<file path="src/rtl/ws2812_pulse_regen.sv">
// ws2812_pulse_regen: multi-channel WS2812 pulse qualifier, bit classifier and fixed-width regenerator
module ws2812_pulse_regen #(
    parameter int N_CH       = 4,
    parameter int CNT_W      = 12,
    parameter int GLITCH_CYC = 3,
    parameter int T0H_NOM    = 20,
    parameter int T1H_MIN    = 30,
    parameter int T1H_NOM    = 40,
    parameter int MAX_HIGH   = 100,
    parameter int RESET_CYC  = 2500
) (
    input  logic            i_clk,
    input  logic            i_reset,
    input  logic [N_CH-1:0] i_signal_synced,
    input  logic [N_CH-1:0] i_reshape_en,
    input  logic [N_CH-1:0] i_out_en,
    output logic [N_CH-1:0] o_signal,
    output logic [N_CH-1:0] o_bit_strobe,
    output logic [N_CH-1:0] o_bit_value,
    output logic [N_CH-1:0] o_latch,
    output logic [N_CH-1:0] o_glitch,
    output logic [N_CH-1:0] o_fault
);
    localparam logic [2:0] S_IDLE  = 3'd0;
    localparam logic [2:0] S_QUAL  = 3'd1;
    localparam logic [2:0] S_HIGH  = 3'd2;
    localparam logic [2:0] S_LOW   = 3'd3;
    localparam logic [2:0] S_FAULT = 3'd4;
    localparam logic [CNT_W-1:0] ONE    = CNT_W'(1);
    localparam logic [CNT_W-1:0] Q_LAST = CNT_W'(GLITCH_CYC - 1);
    localparam logic [CNT_W-1:0] T0_NOM = CNT_W'(T0H_NOM);
    localparam logic [CNT_W-1:0] T1_MIN = CNT_W'(T1H_MIN);
    localparam logic [CNT_W-1:0] T1_NOM = CNT_W'(T1H_NOM);
    localparam logic [CNT_W-1:0] MAX_H  = CNT_W'(MAX_HIGH);
    localparam logic [CNT_W-1:0] L_LAST = CNT_W'(RESET_CYC - 1);

    if (GLITCH_CYC < 1 || T0H_NOM >= T1H_MIN || T1H_MIN > T1H_NOM || T1H_NOM >= MAX_HIGH ||
        MAX_HIGH >= (1 << CNT_W) || RESET_CYC >= (1 << CNT_W)) begin : g_param_check
        $error("ws2812_pulse_regen: inconsistent timing parameters");
    end

    for (genvar c = 0; c < N_CH; c++) begin : g_ch
        logic [2:0] st;
        logic [CNT_W-1:0] qcnt, hcnt, lcnt;
        logic bit0, sig, strobe, value, latch, glitch, fault;
        logic x, en, nb0, done, stuck;
        assign x = i_signal_synced[c];
        assign en = i_out_en[c];
        // a fall before the bit-1 threshold marks the pulse as bit 0 for good
        assign nb0 = bit0 || (!x && hcnt < T1_MIN);
        assign done = nb0 ? hcnt >= T0_NOM : !x && hcnt >= T1_NOM;
        assign stuck = !nb0 && hcnt >= MAX_H;
        always_ff @(posedge i_clk) begin
            strobe <= 1'b0;
            latch <= 1'b0;
            glitch <= 1'b0;
            sig <= 1'b0;
            if (i_reset || !i_reshape_en[c]) begin
                st <= S_IDLE;
                qcnt <= '0;
                hcnt <= '0;
                lcnt <= '0;
                bit0 <= 1'b0;
                value <= 1'b0;
                fault <= 1'b0;
                sig <= !i_reset && x && en;
            end else begin
                case (st)
                    S_IDLE: begin
                        if (x) begin
                            st <= S_QUAL;
                            qcnt <= ONE;
                        end
                    end
                    S_QUAL: begin
                        if (!x) begin
                            st <= S_IDLE;
                            glitch <= 1'b1;
                        end else if (qcnt >= Q_LAST) begin
                            st <= S_HIGH;
                            sig <= en;
                            hcnt <= ONE;
                            bit0 <= 1'b0;
                        end else begin
                            qcnt <= qcnt + ONE;
                        end
                    end
                    S_HIGH: begin
                        bit0 <= nb0;
                        if (done) begin
                            st <= S_LOW;
                            strobe <= 1'b1;
                            value <= !nb0;
                            lcnt <= '0;
                        end else if (stuck) begin
                            st <= S_FAULT;
                            fault <= 1'b1;
                        end else begin
                            hcnt <= hcnt + ONE;
                            sig <= en;
                        end
                    end
                    S_LOW: begin
                        if (x) begin
                            st <= S_QUAL;
                            qcnt <= ONE;
                        end else if (lcnt >= L_LAST) begin
                            st <= S_IDLE;
                            latch <= 1'b1;
                        end else begin
                            lcnt <= lcnt + ONE;
                        end
                    end
                    S_FAULT: begin
                        if (!x) begin
                            st <= S_LOW;
                            lcnt <= '0;
                            fault <= 1'b0;
                        end
                    end
                    default: st <= S_IDLE;
                endcase
            end
        end
        assign o_signal[c] = sig;
        assign o_bit_strobe[c] = strobe;
        assign o_bit_value[c] = value;
        assign o_latch[c] = latch;
        assign o_glitch[c] = glitch;
        assign o_fault[c] = fault;
    end
endmodule

</file>
<file path="config.mk">
export PLATFORM = asap7
export DESIGN_NAME = ws2812_pulse_regen
export DESIGN_NICKNAME = d
export VERILOG_FILES = /design/src/rtl/ws2812_pulse_regen.sv
export SDC_FILE = /design/constraint.sdc
export NUM_CORES = 1
export LEC_CHECK = 0
export ABC_AREA = 1
export BUFFER_PORTS_ARGS = -buffer_cell BUFx2_ASAP7_75t_R
export CELL_PAD_IN_SITES_DETAIL_PLACEMENT = 0
export CELL_PAD_IN_SITES_GLOBAL_PLACEMENT = 2
export CORE_AREA = 1 1 21.1 21.3
export CORNER = WC
export DETAILED_ROUTE_END_ITERATION = 8
export DIE_AREA = 0 0 22.1 22.3
export PLACE_DENSITY_LB_ADDON = 0.1
export SLEW_MARGIN = 10
export SYNTH_ARGS = -nofsm -noshare
export SYNTH_HDL_FRONTEND = slang
export SYNTH_SLANG_ARGS = --single-unit
</file>
<file path="constraint.sdc">
# times in ps, capacitances in fF
create_clock -name i_clk -period 600 [get_ports i_clk]
set_clock_uncertainty 5 [all_clocks]
set_input_delay 30 -clock i_clk [delete_from_list [all_inputs] [get_ports i_clk]]
set_output_delay 30 -clock i_clk [all_outputs]
set_load 5 [all_outputs]
</file>
==> summary by stage, run 1 <==
Clocking
The total clock buffers created by CTS is 17. The H-tree depth is 4. Post-CTS timing repair inserted 0 buffers for setup. The clock latency on the worst-skew pair is 136 ps. The tree is rooted in a BUFx4.

The clock transition at the registers of the reported paths is 27 ps. Clock tree synthesis found a total of 184 sinks. The maximum clock path buffer count is 2. TritonCTS built the clock tree.

Floorplanning
The starting utilization of the core area is 40.76%. In this run the core area contains 74 standard-cell rows. After floorplanning, the core was sized to cover 400.3 um^2.

The die outline width is 22.10 um. Pin placement for this block handled 38 I/O pins. The die is 22.30 um tall. The area enclosed by the die boundary is 492.8 um^2.

Global route
The largest net degree at the start of global routing is 27. In this run the most used layer during global routing was M2. The total congestion overflow after global routing is 0. Global routing consumed, on the M3 layer, 14.30% of the routing resources. The via count of the first global-routing pass is 9857.

The first-pass GRT wire length is 4713 um. The total global routing track utilization is 7.362%. Global routing used 2.032% of the available M4 tracks. The M2 usage in global routing is 17.54%.

Layout
The net total in the final layout is 1428. Summing all flip-flop and latch instances after layout gives 53.65 um^2. In the final layout, the share of cells above drive strength 1 is 21.44%.

The number of antenna diodes in the final layout is 0. The core occupancy in the finished layout is 43.58%. The synthesis-to-layout area growth is 6.916%. After routing the design area is 174.5 um^2. The number of inserted filler cells in the final layout is 2185. In the final layout, the multi-input gates occupy 93.17 um^2.

Yosys
Summing every instance area after synthesis gives 163.2 um^2. The register area share after synthesis is 32.88%. By instance count, the leading cell after synthesis is INVx1. The net count of the mapped netlist is 1380.

Dividing the synthesized area by the synthesized cell count gives 0.1194 um^2. The flop and latch count out of synthesis is 184. The Yosys warning count is 1. The post-synthesis cell type count is 33.

The synthesized netlist cell count is 1366. Counting instances in the post-synthesis netlist gives the leading cell types as 221 x INVx1, 184 x DFFHQNx1, 165 x NAND2x1, 127 x NOR2x1, 119 x AOI21x1. The share of synthesized area in the top cell type comes to 32.88%. The commonest register cell after synthesis is DFFHQNx1. After synthesis, the cell types taking the most area are DFFHQNx1 33%, NAND2x1 8.8%, AOI21x1 8.5%. Of all flip-flops after synthesis, the portion carrying an async set or reset was 0%.

The top cell type by total area after synthesis is DFFHQNx1.

Setup path
The most common cell type on the critical path is NAND2x1. Along the worst path, the maximum fanout reaches 11. The sort of element at the end of the critical path is a flop.

The reg2reg setup slack is 61 ps. The critical path contains buffers and inverters numbering 3 combined. STA classifies the critical path startpoint as a flop.

The critical path is of the flop to flop type. The critical path goes through NOR2x2, NAND2x1, NAND2x1, OAI21x1, NAND2x1, INVx1, OAI21x1, BUFx2, AND2x2, AOI21x1, BUFx2. The critical path arrival is 649 ps. The delay of the slowest critical-path stage is 106 ps. In this design, the largest share of critical-path delay is due to simple AND/OR/NAND/NOR gates.

At the worst endpoint, the required time is 710 ps. The critical-path cell with the highest stage delay is DFFHQNx1.

STA
Dividing the final minimum period by the clock period gives 89.80%. Subtracting the final worst setup slack from the clock period gives 538.8 ps. Setup repair after global routing left no endpoint under its margin. For the pin with the worst max-slew slack, the measured transition is 249.9 ps.

The number of hold violations in the final report is 0. The number of setup violations in the final report is 0. Derived from the worst setup path, the maximum achievable clock frequency is 1856 MHz.

For the final routed database, the setup TNS stands at 0 ps. The worst pin sits at a relative slew slack of 21.91%. The number of max-slew violations in the final report is 0.

Placed design
In this run the cell area measured after placement is 166.2 um^2. The number of buffers inserted by port buffering is 37. The final weighted congestion in routability-driven placement is 0.5258.

Detailed placement finished with a half-perimeter wire length of 2025 um.

Detailed routing
The number of iterations in the first detailed-routing pass is 3. For this block, wires on M2 add up to 1310 um. The final wirelength is 2827 um. The M4 wire length is 103 um. The count of nets left with antenna violations once routing finished came out at 0.

For this block, the initial DRC count from the detailed router was 142. Dividing the detail-routed wire length by the instance count gives 1.795 um. The final route contains 10220 vias. After detailed routing, the number of vias per cell comes to 6.490. The detailed-routed wire length on M3 is 1356 um. The post-detailed-route DRC marker count is 0.

Status
The flow ran to the end, and the final reports show no timing, DRC or antenna violations.

Flow run
Max-cap violations in this run came to 0.

Power and ir drop
In this run the power density over the cells is 3417 mW/mm^2. The cell leakage power is 2.148 uW. The largest voltage drop on the vdd net is 0.001410 V.

Hold path
The worst hold path belongs to the class input pin to flop.
-- power by group --
part | internal [uW] | switching (uW)
clock network | 124 | 114
logic | 20.2 | 43.2
registers | 290 | 2.64
-- final cells by class --
| class | instances | share of cell area [%] |
|---|---|---|
| multi-input cells | 878 | 53.41 |
| flip-flops and latches | 184 | 30.76 |
| inverters | 233 | 5.992 |
| repair buffers | 100 | 4.229 |
| well taps | 148 | 2.474 |
| clock buffers | 22 | 2.449 |
| clock inverters | 10 | 0.6937 |
-- cell families after synthesis --
logic type / synth area share, %
buf+inv: 10.02
xor+xnor: 2.359
flops: 32.88
simple gates: 34.00
compound gates: 20.74
-- cells in the final DEF (no fill, tap or decap), types with 56 or more instances in the layout --
| cell | instances |
|---|---|
| AND2x2 | 56 |
| AND3x1 | 86 |
| AOI21x1 | 119 |
| BUFx2 | 100 |
| DFFHQNx1 | 184 |
| INVx1 | 217 |
| NAND2x1 | 165 |
| NOR2x1 | 127 |
| OAI21x1 | 105 |
-- routing by layer --
| layer | vias up | part of all wire (%) |
|---|---|---|
| M1 | 4411 | - |
| M5 | 0 | 2.0 |
| M4 | 53 | 3.6 |
| M6 | 0 | 0 |
| M7 | - | 0 |
| M2 | 5579 | 46 |
| M3 | 178 | 48 |
-- stage by stage --
| step | power [uW] | worst slack, ps | instances | hold WS, ps |
|---|---|---|---|---|
| finish | 596.1 | 61.19 | 1575 | 7.196 |
| global placement | 366.2 | 85.73 | 1505 | 67.26 |
| CTS | 604.0 | 63.57 | 1575 | 1.603 |
| global route | 616.1 | 38.41 | 1575 | 0.4798 |
| detailed placement | 365.9 | 83.11 | 1505 | 68.33 |
| floorplan | 358.7 | 125.8 | 1366 | 40.15 |
-- worst reg2reg max path: stages (launching register included) --
cell      delay [ps]
DFFHQNx1         106
NOR2x2            39
NAND2x1           33
NAND2x1           20
OAI21x1           48
NAND2x1           37
INVx1             32
OAI21x1           28
BUFx2             74
AND2x2            52
AOI21x1           17
BUFx2             27
-- sequential cells by signal, indices dropped and copies added, names as in the netlist --
signal / cells
g_ch.hcnt: 48
g_ch.lcnt: 48
g_ch.qcnt: 48
g_ch.st: 12
g_ch.bit0: 4
g_ch.fault: 4
g_ch.glitch: 4
g_ch.latch: 4
g_ch.sig: 4
g_ch.strobe: 4
g_ch.value: 4
-- final timing paths --
path                                      from                         end  depth (start not counted)
setup / recovery  g_ch[0].hcnt[2]$_SDFFE_PP0P_  g_ch[0].st[1]$_SDFFE_PP0P_                         11
hold reg to reg     g_ch[0].fault$_SDFFE_PP0P_  g_ch[0].fault$_SDFFE_PP0P_                          1
setup reg to reg  g_ch[0].hcnt[2]$_SDFFE_PP0P_  g_ch[0].st[1]$_SDFFE_PP0P_                         11
hold / removal              i_signal_synced[2]  g_ch[2].st[1]$_SDFFE_PP0P_                          6
-- repair_timing --
| item | 4_1_cts | 5_1_grt |
|---|---|---|
| gates resized for setup | 0 | 0 |
| hold buffers | 38 | 0 |
| hold endpoints to repair | 31 | 0 |
No activity file was read; power rests on OpenSTA's default activity.
==> run 2, diff against run 1 <==
--- a/config.mk
+++ b/config.mk
@@ -8,11 +8,11 @@
 export ABC_AREA = 1
 export BUFFER_PORTS_ARGS = -buffer_cell BUFx2_ASAP7_75t_R
 export CELL_PAD_IN_SITES_DETAIL_PLACEMENT = 0
-export CELL_PAD_IN_SITES_GLOBAL_PLACEMENT = 2
-export CORE_AREA = 1 1 21.1 21.3
+export CELL_PAD_IN_SITES_GLOBAL_PLACEMENT = 1
+export CORE_AREA = 1 1 22.7 16.5
 export CORNER = WC
 export DETAILED_ROUTE_END_ITERATION = 8
-export DIE_AREA = 0 0 22.1 22.3
+export DIE_AREA = 0 0 23.7 17.5
 export PLACE_DENSITY_LB_ADDON = 0.1
 export SLEW_MARGIN = 10
 export SYNTH_ARGS = -nofsm -noshare
==> run 2 against run 1 <==
Register-to-register slack improved by 4 ps. Flip-flop and latch count unchanged. Highest routed layer unchanged. First-iteration DRC count increased by 6.3%. Non-clock buffer count decreased by 13. Die area decreased by 16%. Hold slack improved by 3.3 ps. Global-route usage increased by 0.72 points. Routed wire length decreased by 5.4%.
==> summary by stage, run 2 (same netlist as run 1, synthesis figures left out) <==
Power and ir drop
The areal power density over the cells is 3952 mW/mm^2 (+16%). The cell leakage power is 2.199 uW (+2.4%). The largest voltage drop on the vdd net is 0.002578 V (+83%).

Detailed routing
The M2 wire length is 1348 um (+2.9%). The post-detailed-route DRC marker count is 0 (unchanged). The via count normalized by instance count is 6.770 (+4.3%). The number of iterations in the first detailed-routing pass was 3 (unchanged).

The detailed-routed wire length on M3 came to 1148 um (-15%). The routed wire length per instance is 1.751 um (-2.5%). The M4 wire length is 138 um (+34%). The violation count after the first detailed-routing iteration is 151 (+6.3%). The number of routed nets with antenna violations is 0 (unchanged). The final wirelength is 2675 um (-5.4%). The total number of vias is 10340 (+1.2%).

Layout
The synthesis-to-layout area growth is 7.685%. In the layout the commonest cells are 217 x INVx1, 184 x DFFHQNx1, 165 x NAND2x1. The most common cell after layout, fill and taps aside is INVx1. The number of antenna diodes is 0 (unchanged). The number of inserted filler cells in the final layout is 1822 (-17%). The share of post-route cells with drive strength above 1 was 20.72% (-0.72 points).

The net total in the final layout is 1415 (-0.91%). In the final layout, the registers with the most flip-flops are g_ch.hcnt (48), g_ch.lcnt (48), g_ch.qcnt (48).

Setup path
The worst setup path is launched from a flop. The largest fanout of any net on the critical path came to 11 (unchanged). The sort of element at the end of the critical path is a flop. The required time at the endpoint of the critical path is 687 ps (-23 ps).

The critical setup path kind is flop to flop. The critical path arrival came to 622 ps (-27 ps).

Clocking
CTS placed an instance of BUFx8 at the clock tree root. The number of buffers added for setup after CTS came to 0 (unchanged). The total clock buffers created by CTS is 17 (unchanged). The maximum clock path buffer count is 2 (unchanged). The H-tree depth came to 4 (unchanged). The clock transition at the registers of the reported paths was 22 ps (-6 ps).

The clock latency on the worst-skew pair is 117 ps (-19 ps). The sink count of the clock tree is 184 (unchanged). The clock tree from TritonCTS is built.

Floorplanning
The top-level port count is 38 (unchanged). The area enclosed by the die boundary is 414.8 um^2 (-16%). The starting utilization of the core area came to 48.96% (+8.2 points). The number of placement rows is 57 (-23%). The core outline area was 333.3 um^2 (-17%). The die outline width is 23.70 um (+7.2%).

The vertical extent of the die is 17.50 um (-22%).

STA
The summed negative setup slack over all endpoints was 0 ps (unchanged). The transition time of the tightest slew-check pin is 257.4 ps (+7.519 ps). Setup repair after global routing left no endpoint under its margin. The final worst slack is 65.08 ps (+3.886 ps). The minimum clock period after layout is 534.9 ps (-3.886 ps). The max-slew headroom at the worst pin is 19.56% (-2.3 points). The maximum clock rate is 1869 MHz (+0.73%). The worst-case hold slack came to 10.53 ps (+3.333 ps). The final cycle utilization of the critical path is 89.15% (-0.65 points). The number of hold violations in the final report came to 0 (unchanged). The number of max-slew violations in the final report is 0 (unchanged). The number of setup violations in the final report is 0 (unchanged).

Global route
The first-pass GRT wire length is 4467 um (-5.2%). The total congestion overflow after global routing came to 0 (unchanged). The largest net degree at the start of global routing is 27 (unchanged). The via count of the first global-routing pass is 9505 (-3.6%). The total global routing track utilization came to 8.086% (+0.72 points).

Status
The run finished with clean final reports.

Placed design
The detailed-placement wirelength estimate was 1954 um (-3.5%). The number of buffers inserted by port buffering was 37 (unchanged). The final weighted congestion in routability-driven placement is 0.5385 (+2.4%). The pre-CTS setup slack is 78.20 ps (-4.905 ps).

Hold path
The worst hold path belongs to the class input pin to flop.

Flow run
The number of maximum-capacitance violations is 0 (unchanged).
## run 2: area by class of cell
| type | count | area (um^2) | area share [%] |
|---|---|---|---|
| inverters | 233 | 10.45 | 5.950 |
| multi-input cells | 878 | 93.17 | 53.02 |
| clock inverters | 10 | 1.720 | 0.9792 |
| clock buffers | 22 | 7.028 | 4.000 |
| repair buffers | 87 | 6.357 | 3.618 |
| well taps | 114 | 3.324 | 1.892 |
| flip-flops and latches | 184 | 53.65 | 30.54 |
## run 2: what timing repair did
item                                   4_1_cts  5_1_grt
resized for setup                            0        0
hold buffers                                27        0
endpoints found under the hold margin       18        0
## run 2: final timing paths
| path | startpoint | to | slack [ps] | depth (start not counted) |
|---|---|---|---|---|
| worst max-delay path | g_ch[0].hcnt[3]$_SDFFE_PP0P_ | g_ch[0].st[1]$_SDFFE_PP0P_ | 65 | 11 |
| worst min-delay path | i_signal_synced[1] | g_ch[1].st[2]$_SDFFE_PP0P_ | 11 | 4 |
| worst max register to register | g_ch[0].hcnt[3]$_SDFFE_PP0P_ | g_ch[0].st[1]$_SDFFE_PP0P_ | 65 | 11 |
| worst min register to register | g_ch[2].fault$_SDFFE_PP0P_ | g_ch[2].fault$_SDFFE_PP0P_ | 73 | 1 |
## run 2: power by group
group / internal (uW) / switching [uW]
sequential: 291 / 2.61
clock: 208 / 129
combinational: 19.2 / 42.9
total: 518 / 174
## run 2: layer usage
metal / part of all wire [%] / up-vias / GRT usage (%)
M2: 50 / 5649 / 22.15
M6: 0 / 0 / 0
M7: 0 / - / 0
M4: 5.2 / 38 / 1.807
M5: 1.5 / 0 / 1.734
M1: - / 4385 / -
M3: 43 / 272 / 14.03
## run 2: worst max-delay path, stage by stage (launching register included)
cell	delay, ps
DFFHQNx1	105
NOR2x2	37
NAND2x1	34
NAND2x1	21
OAI21x1	49
NAND2x1	36
INVx1	31
OAI21x1	28
BUFx2	73
AND2x2	50
AOI21x1	16
BUFx2	27
## run 2: metrics by stage
step | cells | utilization, % | instance area [um^2] | power [uW]
6_report | 1528 | 52.72 | 175.7 | 694.3
5_1_grt | 1528 | 52.72 | 175.7 | 712.3
4_1_cts | 1528 | 52.72 | 175.7 | 699.8
3_5_place_dp | 1469 | 49.51 | 165.0 | 364.9
3_3_place_gp | 1469 | 49.51 | 165.0 | 365.1
2_1_floorplan | 1366 | - | 163.2 | 358.7
==> run 3, diff against run 2 <==
--- a/config.mk
+++ b/config.mk
@@ -9,10 +9,10 @@
 export BUFFER_PORTS_ARGS = -buffer_cell BUFx2_ASAP7_75t_R
 export CELL_PAD_IN_SITES_DETAIL_PLACEMENT = 0
 export CELL_PAD_IN_SITES_GLOBAL_PLACEMENT = 1
-export CORE_AREA = 1 1 22.7 16.5
+export CORE_AREA = 1 1 25.3 18.2
 export CORNER = WC
 export DETAILED_ROUTE_END_ITERATION = 8
-export DIE_AREA = 0 0 23.7 17.5
+export DIE_AREA = 0 0 26.3 19.2
 export PLACE_DENSITY_LB_ADDON = 0.1
 export SLEW_MARGIN = 10
 export SYNTH_ARGS = -nofsm -noshare
==> run 3 against run 2 <==
Cell count increased by 0.59%. Largest cell class unchanged. Flip-flop and latch count is the same. Count of clock-buffer cells in the layout is 1 higher. Critical path depth did not move. Hold slack worse by 2.8 ps.
==> summary by stage, run 3 (same netlist as run 1, synthesis figures left out) <==
Status
The flow ran to the end, and the final reports show no timing, DRC or antenna violations.

STA
The final cycle utilization of the critical path was 90.79% (+1.6 points). The number of max-slew violations in the final report is 0 (unchanged). The final worst slack was 55.26 ps (-9.813 ps). The max-slew headroom at the worst pin was 25.15% (+5.6 points). The summed negative setup slack over all endpoints is 0 ps (unchanged). The number of setup violations in the final report is 0 (unchanged).

The maximum clock rate came to 1836 MHz (-1.8%). The minimum clock period after layout is 544.7 ps (+9.814 ps). The number of hold violations in the final report is 0 (unchanged).

The transition time of the tightest slew-check pin was 239.5 ps (-17.88 ps). Setup repair after global routing left no endpoint under its margin.

Setup path
The largest fanout of any net on the critical path is 11 (unchanged). The worst setup path is launched from a flop. The required time at the endpoint of the critical path is 688 ps (about the same).

The critical setup path kind is flop to flop. The critical path arrival is 633 ps (+11 ps). STA classifies the critical path endpoint as a flop.

Floorplanning
The area enclosed by the die boundary was 505.0 um^2 (+22%). The top-level port count is 38 (unchanged). The starting utilization of the core area is 39.56% (-9.4 points). The vertical extent of the die came to 19.20 um (+9.7%).

The number of placement rows is 63 (+11%). The die outline width is 26.30 um (+11%). The core outline area was 412.4 um^2 (+24%).

Layout
The net total in the final layout is 1412 (-0.21%). The most common cell after layout, fill and taps aside is INVx1. The largest registers in the layout are g_ch.hcnt (48), g_ch.lcnt (48), g_ch.qcnt (48).

In the layout the commonest cells are 217 x INVx1, 184 x DFFHQNx1, 165 x NAND2x1. The number of inserted filler cells in the final layout is 2116 (+16%). The core occupancy in the finished layout is 42.70% (-10 points). The number of antenna diodes is 0 (unchanged). The count of placed standard cells in the final layout, fillers left out came to 1537 (+0.59%). The synthesis-to-layout area growth is 7.926%. The share of post-route cells with drive strength above 1 came to 20.55% (-0.17 points).

Clocking
The clock transition at the registers of the reported paths came to 22 ps (about the same). The maximum clock path buffer count is 2 (unchanged). The root cell of the clock tree is BUFx8. The hold buffer count at cts is 26 (-3.7%).

The sink count of the clock tree is 184 (unchanged). TritonCTS built the clock tree. The total clock buffers created by CTS is 17 (unchanged). The number of cells upsized or downsized after cts is 0 (unchanged). The number of buffers added for setup after CTS is 0 (unchanged). The H-tree depth was 4 (unchanged). The clock latency on the worst-skew pair is 117 ps (about the same).

Power and ir drop
The cell leakage power came to 2.200 uW (about the same). The portion of total power attributed to the clock network came to 49.3% (+0.8 points). The largest voltage drop on the vdd net is 0.001983 V (-23%). The internal power contribution came to 527.3 uW (+1.8%). The relative contribution of sequential cells to total power was 41.6% (-0.7 points). The switching power is 175.6 uW (+0.87%). The net switching fraction of the power was 24.91% (-0.17 points).

The areal power density over the cells is 4004 mW/mm^2 (+1.3%). The combinational fraction of design power is 9.0% (-0.2 points).

Flow run
The number of maximum-capacitance violations is 0 (unchanged).

Global route
The total global routing track utilization is 6.924% (-1.2 points). The first-pass GRT wire length was 4574 um (+2.4%). The total congestion overflow after global routing is 0 (unchanged). The largest net degree at the start of global routing came to 27 (unchanged). The via count of the first global-routing pass is 9400 (-1.1%).

Placed design
The number of buffers inserted by port buffering is 37 (unchanged). The detailed-placement wirelength estimate is 2023 um (+3.5%). The pre-CTS setup slack came to 73.88 ps (-4.326 ps).

The number of placed instances, taps included is 1479 (+0.68%). The final weighted congestion in routability-driven placement came to 0.5338 (-0.87%).

Detailed routing
The post-detailed-route DRC marker count is 0 (unchanged). The number of routed nets with antenna violations is 0 (unchanged). The violation count after the first detailed-routing iteration is 153 (+1.3%).

The final wirelength came to 2794 um (+4.4%). The total number of vias is 10230 (-1.1%). The via count normalized by instance count is 6.656 (-1.7%). The number of iterations in the first detailed-routing pass came to 3 (unchanged). The routed wire length per instance is 1.818 um (+3.8%).

Hold path
The type of the tightest min-delay check is input pin to flop.
==> run 3: metrics by stage <==
step	total power, uW	hold WS [ps]	instance area [um^2]
after floorplan	358.7	40.15	163.2
after CTS	712.8	3.558	176.1
after global routing	725.7	3.464	176.1
final	705.1	7.689	176.1
after global placement	365.6	76.68	165.2
after detailed placement	365.3	76.73	165.2
==> run 3: metal layers <==
layer	wire, um	global-route usage, %	share of wire [%]
M4	132	1.952	4.7
M5	38	1.279	1.4
M7	0	0	0
M6	0	0	0
M2	1427	18.79	51
M3	1195	11.92	43
==> run 3: path summary, 6_finish.rpt <==
path	from	end	slack [ps]	depth (start not counted)
max reg2reg	g_ch[0].hcnt[2]$_SDFFE_PP0P_	g_ch[0].st[1]$_SDFFE_PP0P_	55	11
max	g_ch[0].hcnt[2]$_SDFFE_PP0P_	g_ch[0].st[1]$_SDFFE_PP0P_	55	11
min	i_reshape_en[2]	g_ch[2].sig$_DFF_P_	8	5
min reg2reg	g_ch[0].fault$_SDFFE_PP0P_	g_ch[0].fault$_SDFFE_PP0P_	77	1
==> run 3: power by group through the flow <==
stage	sequential, uW	clock, uW	combinational, uW
2_1_floorplan	302	0	56.4
3_3_place_gp	303	0	62.6
3_5_place_dp	303	0	62.3
4_1_cts	294	355	64.4
5_1_grt	293	365	67.4
6_report	294	348	63.5
==> run 3: cell type report <==
class	count	area (um^2)	share of cell area, %
Clock buffer	23	7.377	4.189
Sequential cell	184	53.65	30.47
Multi-Input combinational cell	878	93.17	52.91
Tap cell	126	3.674	2.086
Inverter	233	10.45	5.936
Clock inverter	9	1.618	0.9190
Timing Repair Buffer	84	6.153	3.494
==> run 3: worst max-delay path, stage by stage, from the launching register on <==
cell and delay [ps]:
DFFHQNx1 103, NOR2x2 39, NAND2x1 35, NAND2x1 20, OAI21x1 48, NAND2x1 36
INVx1 31, OAI21x1 27, BUFx2 76, AND2x2 51, AOI21x1 18, BUFx2 28
